`config.mk`:
```
export PLATFORM = ihp-sg13g2
export DESIGN_NAME = rs232_rx_deframer
export DESIGN_NICKNAME = d
export VERILOG_FILES = /design/src/rtl/rs232_rx_deframer_pkg.sv /design/src/rtl/rs232_rx_deframer_sync_2ff.sv /design/src/rtl/rs232_rx_deframer.sv
export SDC_FILE = /design/constraint.sdc
export NUM_CORES = 1
export LEC_CHECK = 0
export BUFFER_PORTS_ARGS = -buffer_cell sg13g2_buf_4
export CAP_MARGIN = 20
export CORE_UTILIZATION = 41
export CTS_CLUSTER_DIAMETER = 30
export DETAILED_ROUTE_END_ITERATION = 6
export GPL_TIMING_DRIVEN = 1
export PLACE_DENSITY = 0.61
export SLEW_MARGIN = 0
export SYNTH_ARGS = -nofsm -noshare
export SYNTH_HDL_FRONTEND = slang
export SYNTH_SLANG_ARGS = --single-unit
```
`constraint.sdc`:
```
create_clock -name clk -period 1.3 [get_ports clk]
set_input_delay 0 -clock clk [delete_from_list [all_inputs] [get_ports clk]]
set_output_delay 0 -clock clk [all_outputs]
set_load 0.02 [all_outputs]
```
`src/rtl/rs232_rx_deframer_pkg.sv`:
```
// Shared RS232 definitions: FSM encodings, parity modes and bit-timing derivation
// used by both the receive deframer and the transmit stage.
package rs232_rx_deframer_pkg;

  typedef enum logic [2:0] {
    ST_IDLE   = 3'd0,
    ST_START  = 3'd1,
    ST_DATA   = 3'd2,
    ST_PARITY = 3'd3,
    ST_STOP   = 3'd4,
    ST_BREAK  = 3'd5
  } rx_state_t;

  localparam int PARITY_NONE = 0;
  localparam int PARITY_EVEN = 1;
  localparam int PARITY_ODD  = 2;

  function automatic int bit_ticks(input int clk_freq, input int baud);
    return clk_freq / baud;
  endfunction

  function automatic int half_ticks(input int clk_freq, input int baud);
    return bit_ticks(clk_freq, baud) / 2;
  endfunction

endpackage

```
`src/rtl/rs232_rx_deframer_sync_2ff.sv`:
```
// Two-flop synchronizer with a parameterised reset value; latency 2 cycles, no backpressure.
module sync_2ff #(
  parameter int               WIDTH   = 1,
  parameter logic [WIDTH-1:0] RST_VAL = '0
) (
  input  logic             clk,
  input  logic             rst,
  input  logic [WIDTH-1:0] d,
  output logic [WIDTH-1:0] q
);

  logic [WIDTH-1:0] meta;

  always_ff @(posedge clk) begin
    if (rst) begin
      meta <= RST_VAL;
      q    <= RST_VAL;
    end else begin
      meta <= d;
      q    <= meta;
    end
  end

endmodule

```
`src/rtl/rs232_rx_deframer.sv`:
```
// RS232 receive deframer: byte valid one cycle after the stop sample; output held until
// data_ready, a byte completing while the output is still occupied is dropped with overrun.
module rs232_rx_deframer #(
  parameter int CLK_FREQ = 50000000,
  parameter int BAUD     = 115200,
  parameter int PARITY   = 1
) (
  input  logic       clk,
  input  logic       rst,
  input  logic       rx,
  output logic [7:0] data_out,
  output logic       data_valid,
  input  logic       data_ready,
  output logic       parity_err,
  output logic       frame_err,
  output logic       overrun,
  output logic       busy
);
  import rs232_rx_deframer_pkg::*;

  localparam int BIT_TICKS  = bit_ticks(CLK_FREQ, BAUD);
  localparam int HALF_TICKS = half_ticks(CLK_FREQ, BAUD);
  localparam int CW         = $clog2(BIT_TICKS);
  localparam logic [CW-1:0] BIT_LAST  = CW'(BIT_TICKS - 1);
  localparam logic [CW-1:0] HALF_LAST = CW'(HALF_TICKS - 1);
  localparam logic PAR_ODD = (PARITY == PARITY_ODD);
  localparam logic PAR_EN  = (PARITY != PARITY_NONE);

  logic rxs;

  sync_2ff #(
    .WIDTH  (1),
    .RST_VAL(1'b1)
  ) u_rx_sync (
    .clk(clk),
    .rst(rst),
    .d  (rx),
    .q  (rxs)
  );

  rx_state_t       state, state_nxt;
  logic [CW-1:0]   cnt, cnt_nxt;
  logic [2:0]      bit_cnt, bit_cnt_nxt;
  logic [7:0]      shreg, shreg_nxt;
  logic            perr, perr_nxt;
  logic            complete;
  logic            frame_err_nxt;
  logic [7:0]      data_out_nxt;
  logic            data_valid_nxt;
  logic            parity_err_nxt;
  logic            overrun_nxt;

  always_comb begin
    state_nxt     = state;
    cnt_nxt       = cnt + CW'(1);
    bit_cnt_nxt   = bit_cnt;
    shreg_nxt     = shreg;
    perr_nxt      = perr;
    complete      = 1'b0;
    frame_err_nxt = 1'b0;

    case (state)
      ST_IDLE: begin
        cnt_nxt = '0;
        if (!rxs) state_nxt = ST_START;
      end
      ST_START: begin
        if (cnt == HALF_LAST) begin
          cnt_nxt     = '0;
          bit_cnt_nxt = '0;
          state_nxt   = rxs ? ST_IDLE : ST_DATA;
        end
      end
      ST_DATA: begin
        if (cnt == BIT_LAST) begin
          cnt_nxt     = '0;
          shreg_nxt   = {rxs, shreg[7:1]};
          bit_cnt_nxt = bit_cnt + 3'd1;
          if (bit_cnt == 3'd7) state_nxt = PAR_EN ? ST_PARITY : ST_STOP;
        end
      end
      ST_PARITY: begin
        if (cnt == BIT_LAST) begin
          cnt_nxt   = '0;
          perr_nxt  = (^shreg) ^ rxs ^ PAR_ODD;
          state_nxt = ST_STOP;
        end
      end
      ST_STOP: begin
        if (cnt == BIT_LAST) begin
          cnt_nxt = '0;
          if (rxs) begin
            complete  = 1'b1;
            state_nxt = ST_IDLE;
          end else begin
            frame_err_nxt = 1'b1;
            state_nxt     = ST_BREAK;
          end
        end
      end
      ST_BREAK: begin
        // Line held low after a bad stop bit: wait out the break before rearming.
        cnt_nxt = '0;
        if (rxs) state_nxt = ST_IDLE;
      end
      default: begin
        cnt_nxt   = '0;
        state_nxt = ST_IDLE;
      end
    endcase
  end

  always_comb begin
    data_out_nxt   = data_out;
    data_valid_nxt = data_valid && !data_ready;
    parity_err_nxt = parity_err;
    overrun_nxt    = 1'b0;
    if (complete) begin
      if (!data_valid || data_ready) begin
        data_out_nxt   = shreg;
        data_valid_nxt = 1'b1;
        parity_err_nxt = PAR_EN ? perr : 1'b0;
      end else begin
        overrun_nxt = 1'b1;
      end
    end
  end

  always_ff @(posedge clk) begin
    if (rst) begin
      state      <= ST_IDLE;
      cnt        <= '0;
      bit_cnt    <= '0;
      shreg      <= '0;
      perr       <= 1'b0;
      data_out   <= '0;
      data_valid <= 1'b0;
      parity_err <= 1'b0;
      frame_err  <= 1'b0;
      overrun    <= 1'b0;
      busy       <= 1'b0;
    end else begin
      state      <= state_nxt;
      cnt        <= cnt_nxt;
      bit_cnt    <= bit_cnt_nxt;
      shreg      <= shreg_nxt;
      perr       <= perr_nxt;
      data_out   <= data_out_nxt;
      data_valid <= data_valid_nxt;
      parity_err <= parity_err_nxt;
      frame_err  <= frame_err_nxt;
      overrun    <= overrun_nxt;
      busy       <= (state_nxt != ST_IDLE);
    end
  end

endmodule

```
Word-level counts from Yosys, hierarchy flattened:

Cells that the tools add are included.
Widths: inputs -> output; s select.

* flip-flop bits (word level): 39
* input port bits: 4
* output and inout bits: 13
* logic and storage cells: 67

* add/subtract/negate cells: 2
* equal/unequal tests: 10
* multiplexer cells: 23
* bitwise gates (word level): 4
* reduce and logical (&&, ||, !) cells: 15

Operators by type and width (count)
* $mux 3: 10
* $mux 9: 2
* $pmux 3 s6: 1
* $pmux 9 s2: 1
* $add 9x1->9 const B: 1
* $eq 3x3->1 const B: 3
* $eq 9x8->1 const B: 1
* $eq 9x9->1 const B: 1
* $reduce_xor 8->1: 1
* $mux 1: 7
* $eq 3x2->1 const B: 2
* $pmux 3 s2: 1
* $reduce_and 2->1: 3
* $reduce_or 3->1: 2
* $ne 2x2->1 const B: 2
* $add 3x1->3 const B: 1
* $eq 3x1->1 const B: 1
* $logic_not 3->1: 1
* $not 1->1: 3
* $reduce_and 3->1: 1
* $reduce_bool 3->1: 1
* $logic_not 1->1: 2
* $mux 2: 1
* $reduce_bool 2->1: 1
* 4 further kinds: 4

Longest topological paths before layout:

Gate-level depths: netlist (run 1).

* depth after elaboration: 5
* mapped depth: 8
* mapped depth without buffers: 5

By module:

From an unflattened synthesis (run 1), not the netlist that was laid out.

* cell total of the unflattened synthesis: 230
* area, all modules: 3815.7 um^2

By module, submodules not included
* rs232_rx_deframer: instances 1, cells each 225, area an instance 3692.3 um^2, seq. area each 1812.6 um^2
* sync_2ff: instances 1, cells each 5, area an instance 123.4 um^2, seq. area each 98.0 um^2

Worst setup path before layout (run 1):

Ideal clock, no wire load.

* path type: reg2reg
* start point: register cnt[0]
* end point: register data_out[0]
* library setup time: 0.126 ns
* arrival time: 1.005 ns
* required time: 1.174 ns
* setup slack: 0.169 ns
* cell stages (with the launch flop): 8
* buffers on the path: 2
* clock period less this slack: 1.131 ns
* cell sequence: dfrbpq_1 nand3b_1 nor4_2 and4_1 buf_8 buf_16 nand2b_1 a21oi_1

* word-level cells in the longest chain between the ends: 4

Ends and longest elaborated chain
* from (decl): line rs232_rx_deframer.sv:42 `logic [CW-1:0] cnt, cnt_nxt;`
* from (signal assigned): line rs232_rx_deframer.sv:144 `cnt <= cnt_nxt;`
* $eq 9x9->1: line rs232_rx_deframer.sv:90 `if (cnt == BIT_LAST) begin`
* $mux 1: line rs232_rx_deframer.sv:90
* $mux 1: line rs232_rx_deframer.sv:62 `case (state)`
* $reduce_and 2->1 (no line)
* to (signal assigned): line rs232_rx_deframer.sv:148 `data_out <= data_out_nxt;`
* to (decl): line rs232_rx_deframer.sv:11 `output logic [7:0] data_out,`

No other way between the ends.
A chain may end at the register's enable or synchronous reset.

Final worst setup path (run 1):

* start point: register cnt[1]
* end point: register cnt[8]

* word-level cells in the longest chain between the ends: 3
* elaborated cells between the ends (all ways): 6
* those cells by class: add/sub (1); eq/ne (2); mux (3)

Ends and longest elaborated chain
* $add 9x1->9 (tied with other cells): line rs232_rx_deframer.sv:55 `cnt_nxt = cnt + CW'(1);`
* $mux 9, on equally long branches
* $pmux 9 s2 *: line rs232_rx_deframer.sv:62

Mark *: on every way between the ends. The rest lies on a longest branch, timed or not.

==> impl_metrics.yaml, run 1 <==
run_status:
  outcome: "finished clean"
worst_setup_path:
  crit_cells: 8
  critical_path_class: "reg -> reg"
  crit_required_ns: 1.41
  r2r-end: "cnt[8]$_SDFF_PP0_"
  cp_common_cell: "buf_2"
  cp_top_family: "simple AND/OR/NAND/NOR gates"
  ff2ff_path_depth: 8
  rrSetupSlack_ns: 0.1
  cpPeakStageDelay_ns: 0.22
  r2r-start: "cnt[1]$_SDFF_PP0_"
  arrival_ns: 1.32
  endpoint: "cnt[8]$_SDFF_PP0_"
  crit_path_start: "cnt[1]$_SDFF_PP0_"
  endpoint_kind: "register"
  critical_path_buf_inv_count: 3
  path_max_fanout: 8
  slowest_stage: "dfrbpq_1"
  crit_chain: "nand2b_1 -> nor4_2 -> buf_2 -> buf_2 -> o21ai_1 -> nand3_1 -> buf_4 -> nor2_1"
  crit_path_start_kind: "register"
placement:
  place.gp.congestion: 0.463
  io_buffers: 16
  post-place-ws_ns: 0.124
  dpl.hpwl_um: 4580
sta:
  setup_tns_ns: 0
  worst_pin_slew_ns: 0.168
  final_hold_viol_count: 0
  finalSetupViolations: 0
  post-route-min-period_ns: 1.20
  final.period_utilization: 0.924
  max_slew_margin: 0.933
  skew_ns: 0.00583
  max_freq_mhz: 832
  slew_violations: 0
  worst_slack_ns: 0.0982
  drv_fanout: 0
routing:
  wirelength_um: 5890
  ant_nets: 0
  vias_per_cell: 5.32
  wl_per_cell_um: 18.9
  drt_first_iter_violations: 156
  vias: 1654
  drt_pre_antenna_iters: 4
  drc: 0
die:
  rows: 24
  die_x_um: 131
  die_h_um: 131
  core_um2: 8670
  nWellTaps: 0
  dieArea_um2: 17100
  ios: 17
  start_util: 0.434
power:
  p_int_mw: 1.90
  switching_share: 0.139
  p_leak_nw: 272
  p_clk_frac: 0.235
  power.switching_mw: 0.307
  vdd_drop_max_uv: 3840
  power_frac_seq: 0.736
  power_frac_comb: 0.029
  cellPowerDensity_nw_per_um2: 488
clock_tree:
  cts_buffers: 9
  cts_tree: "built"
  post_cts_resize_count: 0
  cts_sinks: 39
  clk_latency_ns: 0.23
  clk_path_buf_depth: 2
  path_clk_slew_ns: 0.04
  htree_levels: 3
  clockRootBuffer: "buf_4"
logic_synthesis:
  synth-seq-cells: 39
  synthSimpleGateAreaFrac: 0.285
  syn-cell-area_um2: 3760
  ys_seq_area_frac: 0.507
  synth_compound_area_frac: 0.0911
  synthMuxAreaShare: 0
  ys_types: 30
  syn_area_per_cell_um2: 16.6
  netlist_instances: 227
  ys_warn_count: 1
  synth_comb_area_leader: "simple AND/OR/NAND/NOR gates"
  synth-xor-area-share: 0.0694
finish:
  syn_to_final_growth_pct: 20.2
  fin_util: 0.522
  antennaDiodeCount: 0
  final_layout_size_suffix_gt1_frac: 0.135
  nNetsFinal: 316
grt:
  grt_pass1_vias: 1753
  grt_max_degree: 9
  grt_first_pass_wirelength_um: 9990
  grt_antenna_before_repair: 0
  grt_overflow: 0
  grtUsageTotal: 0.0515
job:
  drv_cap: 0
hold_path:
  hp-class: "in -> reg"
## power groups by stage
stage	logic, mW	clock network [mW]	registers (mW)
4_1_cts	0.0615	0.547	1.62
5_1_grt	0.0734	0.587	1.62
2_1_floorplan	0.0376	0	1.65
3_5_place_dp	0.0575	0	1.65
6_report	0.0638	0.520	1.63
3_3_place_gp	0.0580	0	1.65
## tightest hold or removal path: stages
cell and delay, ns:
buf_4 0.06, nand2b_1 0.09, nor4_1 0.05
## synth_stat cells
| cell type | n | area (um2) |
|---|---|---|
| dfrbpq_1 | 39 | 1910 |
| nand2_1 | 29 | 210 |
| a21oi_1 | 27 | 245 |
| nand2b_1 | 14 | 127 |
| xnor2_1 | 14 | 203 |
| nor2_1 | 12 | 87.1 |
| nand2_2 | 10 | 109 |
| nand3_1 | 9 | 81.6 |
| o21ai_1 | 8 | 72.6 |
| or2_1 | 8 | 72.6 |
| buf_1 | 7 | 50.8 |
| nor3_1 | 7 | 63.5 |
| and2_1 | 6 | 54.4 |
| inv_1 | 5 | 27.2 |
| nand3b_1 | 5 | 63.5 |
| xor2_1 | 4 | 58.1 |
| and4_1 | 3 | 43.5 |
| nand4_1 | 3 | 32.7 |
| nor4_1 | 3 | 32.7 |
| a21o_1 | 2 | 25.4 |
| nor2b_1 | 2 | 18.1 |
| or4_1 | 2 | 29.0 |
| and3_1 | 1 | 12.7 |
| buf_16 | 1 | 45.4 |
| buf_2 | 1 | 9.07 |
| buf_4 | 1 | 14.5 |
| buf_8 | 1 | 23.6 |
| nor4_2 | 1 | 21.8 |
| or3_1 | 1 | 12.7 |
| tiehi | 1 | 7.26 |
## state kept, by name (all words and copies together) (netlist names)
register,count
data_valid,1
shreg,8
overrun,1
cnt,9
state,3
data_out,8
busy,1
u_rx_sync.meta,1
parity_err,1
u_rx_sync.q,1
bit_cnt,3
frame_err,1
perr,1
## how the worst min path moves through the flow
| stage | start | to | slack [ns] | depth (start not counted) |
|---|---|---|---|---|
| after global routing | data_ready | overrun$_SDFF_PP0_ | 0.01 | 3 |
| after detailed placement | rst | overrun$_SDFF_PP0_ | 0.16 | 2 |
| after CTS | data_ready | overrun$_SDFF_PP0_ | 0.01 | 3 |
| final | data_ready | overrun$_SDFF_PP0_ | 0.01 | 3 |
| after global placement | rst | overrun$_SDFF_PP0_ | 0.16 | 2 |
| after floorplan | rx | u_rx_sync.meta$_SDFF_PP1_ | 0.11 | 1 |
## cell type report
type                    count  area, um2
fillers                   527       4140
flip-flops and latches     39       1910
multi-input cells         171       1680
repair buffers             47        492
tie cells                  39        283
clock buffers               9        131
inverters                   5       27.2
clock inverters             1       5.44
## logic make-up after synthesis
logic type | Yosys count
AO/OA/AOI/OAI | 37
XOR/XNOR | 18
buffers and inverters | 16
flip-flops | 39
other | 1
AND/OR/NAND/NOR | 116
## through the flow
stage / instances / power [mW] / area (um2) / hold slack, ns
2_1_floorplan: 265 / 1.68 / 4040 / 0.105
3_3_place_gp: 298 / 1.70 / 4340 / 0.162
3_5_place_dp: 298 / 1.70 / 4340 / 0.163
4_1_cts: 310 / 2.23 / 4510 / 0.0120
5_1_grt: 311 / 2.28 / 4530 / 0.0148
6_report: 311 / 2.21 / 4530 / 0.0113
## cell usage in the layout (no fill, tap or decap), types with 8 or more instances in the layout
cell type	netlist	layout
or2_1	8	8
nor2_1	12	12
xnor2_1	14	14
nand2_1	29	29
o21ai_1	8	8
dfrbpq_1	39	39
a21oi_1	27	27
nand2_2	10	10
nand2b_1	14	14
buf_4	1	26
buf_1	7	23
tiehi	1	39
nand3_1	9	9
## per-layer routing
layer   vias up  GRT usage  wire length (um)
Metal4        0          0               122
Metal5        -          0                 0
Metal3       18     0.0879              2920
Metal2      714      0.122              2840
Metal1      922          -                 -
## repair_timing
action | in CTS | in global routing
setup endpoints to repair | 0 | 2
endpoints found under the hold margin | 3 | 0
setup buffers | 0 | 1
hold buffers | 2 | 0
(Power assumes the default switching activity.)
==> run 2, diff against run 1 <==
CORE_UTILIZATION = 29   (was 41)
PLACE_DENSITY = 0.47   (was 0.61)
==> run 2 against run 1 <==
  * Setup slack gained 0.021 ns
  * Register-to-register slack gained 0.02 ns
  * Sequential power is essentially flat
  * Critical path depth shrank 3
  * Hold slack gained 0.0096 ns
  * Maximum frequency grew 1.7%
  * Final cell count shrank 0.32%
  * Clock power grew 3%
  * Via count grew 0.30%
  * First-iteration DRC count shrank 54%
  * Clock skew grew 0.00086 ns
  * Die area grew 30%
==> impl_metrics.yaml, run 2 (synthesis gave the netlist of run 1 again) <==
clock_tree:
  path_clk_slew_ns: 0.04
  cts_setup_buffers: 0
  clk_latency_ns: 0.23
  clk_path_buf_depth: 2
  clockRootBuffer: "buf_4"
  cts_buffers: 9
  cts_sinks: 39
  cts_tree: "built"
  htree_levels: 3
placement:
  post-place-ws_ns: 0.0865
  place.gp.congestion: 0.450
  dp_cells: 298
  post_dp_cell_area_um2: 4360
  io_buffers: 16
  dpl.hpwl_um: 4980
routing:
  wl_per_cell_um: 20.6
  drc: 0
  wirelength_um: 6400
  vias: 1659
  drt_first_iter_violations: 72
  ant_nets: 0
  vias_per_cell: 5.35
  drt_pre_antenna_iters: 4
sta:
  rsz0062_at_grt: "false"
  drv_fanout: 0
  post-route-min-period_ns: 1.18
  setup_tns_ns: 0
  max_freq_mhz: 847
  max_slew_margin: 0.935
  worst_pin_slew_ns: 0.163
  skew_ns: 0.00669
  holdWs_ns: 0.0210
  worst_slack_ns: 0.119
  final.period_utilization: 0.909
  final_hold_viol_count: 0
  finalSetupViolations: 0
  slew_violations: 0
finish:
  final_cell_mix: "39 x dfrbpq_1, 39 x tiehi, 29 x nand2_1, 27 x a21oi_1, 25 x buf_4"
  largestRegisters: "cnt (9), data_out (8), shreg (8)"
  largest_reg_flops: 9
  antennaDiodeCount: 0
  nNetsFinal: 315
  fin_util: 0.365
  syn_to_final_growth_pct: 20.4
  stdcell_count: 310
  final_layout_size_suffix_gt1_frac: 0.145
  top_register: "cnt"
  final_cell_area_um2: 4530
die:
  start_util: 0.303
  dieArea_um2: 22200
  core_um2: 12400
  rows: 29
  nWellTaps: 0
  die_h_um: 149
  ios: 17
  die_x_um: 149
worst_setup_path:
  critical_path_class: "reg -> reg"
  endpoint_kind: "register"
  slowest_stage: "or4_1"
  crit_path_start_kind: "register"
  arrival_ns: 1.26
  path_max_fanout: 6
  crit_chain: "nand2b_1 -> buf_1 -> or2_2 -> or4_1 -> nor4_1"
  cpPeakStageDelay_ns: 0.23
  crit_required_ns: 1.38
grt:
  grt_max_degree: 9
  grt_pass1_vias: 1776
  grt_antenna_before_repair: 0
  grt_overflow: 0
  grtUsageTotal: 0.0432
  grt_first_pass_wirelength_um: 10600
power:
  p_leak_nw: 508
  cellPowerDensity_nw_per_um2: 491
  power_mw: 2.23
  vdd_drop_max_uv: 7600
run_status:
  outcome: "finished clean"
hold_path:
  hp-class: "in -> reg"
job:
  drv_cap: 0
[run 2: area by class of cell]
cell class | count | area (um2)
multi-input combinational | 171 | 1680
inverter | 5 | 27.2
clock inverter | 1 | 5.44
sequential | 39 | 1910
fill | 816 | 7890
timing repair buffer | 46 | 494
tie | 39 | 283
clock buffer | 9 | 131
[run 2: worst paths after layout]
kind	start	endpoint	slack, ns	depth (start not counted)
max	cnt[2]$_SDFF_PP0_	overrun$_SDFF_PP0_	0.12	5
min reg2reg	u_rx_sync.meta$_SDFF_PP1_	u_rx_sync.q$_SDFF_PP1_	0.29	1
min	data_ready	overrun$_SDFF_PP0_	0.02	3
max reg2reg	cnt[2]$_SDFF_PP0_	overrun$_SDFF_PP0_	0.12	5
[run 2: metal layers]
metal   GRT usage  routed length (um)  up-vias
Metal5          0                   0        -
Metal4          0                  44        0
Metal3     0.0738                3090       15
Metal1          -                   -      919
Metal2      0.102                3260      725
[run 2: worst max-delay path, delay by kind of cell (launching register included)]
kind / cells / cell delay [ns]
DFF: 1 / 0.21
buffers and inverters: 1 / 0.11
and+or+nand+nor: 4 / 0.72
[run 2: report_power, final]
group	internal [mW]	switching [mW]
Combinational	0.0232	0.0416
Sequential	1.62	0.00276
Clock	0.256	0.281
[run 2: timing repair]
action / in CTS / in global routing
hold buffers: 2 / 0
endpoints found under the setup margin: 0 / 20
resized for setup: 0 / 4
endpoints found under the hold margin: 4 / 0
==> run 3, diff against run 2 <==
clock period = 1.4 ns   (was 1.3 ns; I/O delays follow)
==> run 3 against run 2 <==
  * Sequential power shrank 7%
  * Total power fell by 7.3%
  * Cell area is 1.9% lower
  * Critical path depth grew 1
  * Global-route usage is essentially flat
  * Setup slack gained 0.058 ns
  * Largest power group unchanged
  * Die area unchanged
==> impl_metrics.yaml, run 3 (synthesis gave the netlist of run 1 again) <==
finish:
  top_register: "cnt"
  nNetsFinal: 306
  largestRegisters: "cnt (9), data_out (8), shreg (8)"
  final_cell_mix: "39 x dfrbpq_1, 39 x tiehi, 29 x nand2_1, 27 x a21oi_1, 25 x buf_4"
  syn_to_final_growth_pct: 18.1
  largest_reg_flops: 9
  fin_util: 0.358
  num-fill-cells: 828
  antennaDiodeCount: 0
  final_cell_area_um2: 4450
  final_layout_size_suffix_gt1_frac: 0.123
placement:
  place.gp.congestion: 0.443
  post_dp_cell_area_um2: 4250
  dpl.hpwl_um: 4830
  io_buffers: 16
clock_tree:
  cts_tree: "built"
  cts_buffers: 9
  clk_latency_ns: 0.23
  htree_levels: 3
  clockRootBuffer: "buf_4"
  path_clk_slew_ns: 0.04
  cts_sinks: 39
  clk_path_buf_depth: 2
worst_setup_path:
  crit_chain: "nand2b_1 -> nor4_2 -> and4_1 -> buf_1 -> nand2_2 -> a21oi_1"
  crit_required_ns: 1.50
  ff2ff_path_depth: 6
  critical_path_class: "reg -> reg"
  r2r-start: "cnt[4]$_SDFF_PP0_"
  r2r-end: "data_out[5]$_SDFFE_PP0P_"
  arrival_ns: 1.33
  rrSetupSlack_ns: 0.18
  crit_path_start_kind: "register"
  cpPeakStageDelay_ns: 0.23
  critical_path_buf_inv_count: 1
  endpoint_kind: "register"
  cp_top_family: "simple AND/OR/NAND/NOR gates"
  slowest_stage: "dfrbpq_1"
  path_max_fanout: 5
sta:
  worst_pin_slew_ns: 0.301
  max_freq_mhz: 818
  slew_violations: 0
  max_slew_margin: 0.880
  rsz0062_at_grt: "false"
  skew_ns: 0.00368
  setup_tns_ns: 0
  drv_fanout: 0
  finalSetupViolations: 0
  post-route-min-period_ns: 1.22
  final_hold_viol_count: 0
  final.period_utilization: 0.874
routing:
  vias_per_cell: 5.27
  wirelength_um: 6270
  wl_per_cell_um: 20.8
  drc: 0
  drt_pre_antenna_iters: 4
  wl_metal3_um: 2980
  metal2_length_um: 3200
  vias: 1587
  dr_wl_metal4_um: 84
  drt_first_iter_violations: 88
  ant_nets: 0
job:
  drv_cap: 0
die:
  start_util: 0.303
  core_um2: 12400
  dieArea_um2: 22200
  die_h_um: 149
  nWellTaps: 0
  rows: 29
  die_x_um: 149
  ios: 17
grt:
  grt_overflow: 0
  grtUsageTotal: 0.0432
  grt_antenna_before_repair: 0
  grt_pass1_vias: 1717
  grt_max_degree: 9
  grt_first_pass_wirelength_um: 10400
power:
  vdd_drop_max_uv: 7930
  p_leak_nw: 509
  cellPowerDensity_nw_per_um2: 464
hold_path:
  hp-class: "in -> reg"
  min_to: "frame_err$_SDFF_PP0_"
  holdCritStartpoint: "rst"
  whs_path_depth: 3
run_status:
  outcome: "finished clean"
[run 3: timing repair]
action                     4_1_cts  5_1_grt
hold endpoints to repair         2        1
setup endpoints to repair        0       13
setup buffers                    0        1
resized for setup                0        1
hold buffers                     2        1
[run 3: layout make-up]
cell class                      instances  area (um2)  share of cell area
Clock inverter                          1        5.44             0.00122
Clock buffer                            9         131              0.0294
Sequential cell                        39        1910               0.430
Tie cell                               39         283              0.0636
Inverter                                5        27.2             0.00612
Multi-Input combinational cell        171        1680               0.377
Timing Repair Buffer                   37         414              0.0930
[run 3: worst max-delay path by stage]
stage          slack (ns)  depth (start not counted)                  endpoint              start
2_1_floorplan        0.27                          7  data_out[0]$_SDFFE_PP0P_  cnt[0]$_SDFF_PP0_
3_3_place_gp         0.10                          7           busy$_SDFF_PP0_  cnt[0]$_SDFF_PP0_
3_5_place_dp         0.11                          6     shreg[5]$_SDFFE_PP0P_  cnt[0]$_SDFF_PP0_
4_1_cts              0.08                          7           busy$_SDFF_PP0_  cnt[0]$_SDFF_PP0_
5_1_grt              0.04                          6  data_out[5]$_SDFFE_PP0P_  cnt[4]$_SDFF_PP0_
6_report             0.18                          6  data_out[5]$_SDFFE_PP0P_  cnt[4]$_SDFF_PP0_
[run 3: per-layer routing]
layer | part of all wire | vias up | global-route usage
Metal5 | 0 | - | 0
Metal2 | 0.51 | 671 | 0.101
Metal1 | - | 904 | -
Metal3 | 0.48 | 12 | 0.0744
Metal4 | 0.013 | 0 | 0
[run 3: power by group]
part / total, mW / switching (mW) / internal (mW)
clock network: 0.495 / 0.257 / 0.237
logic: 0.0589 / 0.0369 / 0.0220
registers: 1.51 / 0.00365 / 1.51
total: 2.06 / 0.297 / 1.77
[run 3: worst min-delay path, delay by kind of cell]
family                 cells  cell delay [ns]
buffers and inverters      2             0.44
and+or+nand+nor            1             0.04
[run 3: stage by stage]
stage	total power [mW]	setup WS, ns	std cells	hold slack, ns
2_1_floorplan	1.56	0.269	265	0.105
4_1_cts	2.09	0.0756	299	0.000143
6_report	2.06	0.177	301	0.280
5_1_grt	2.14	0.0384	301	0.270
3_5_place_dp	1.58	0.107	287	0.154
3_3_place_gp	1.58	0.100	287	0.152
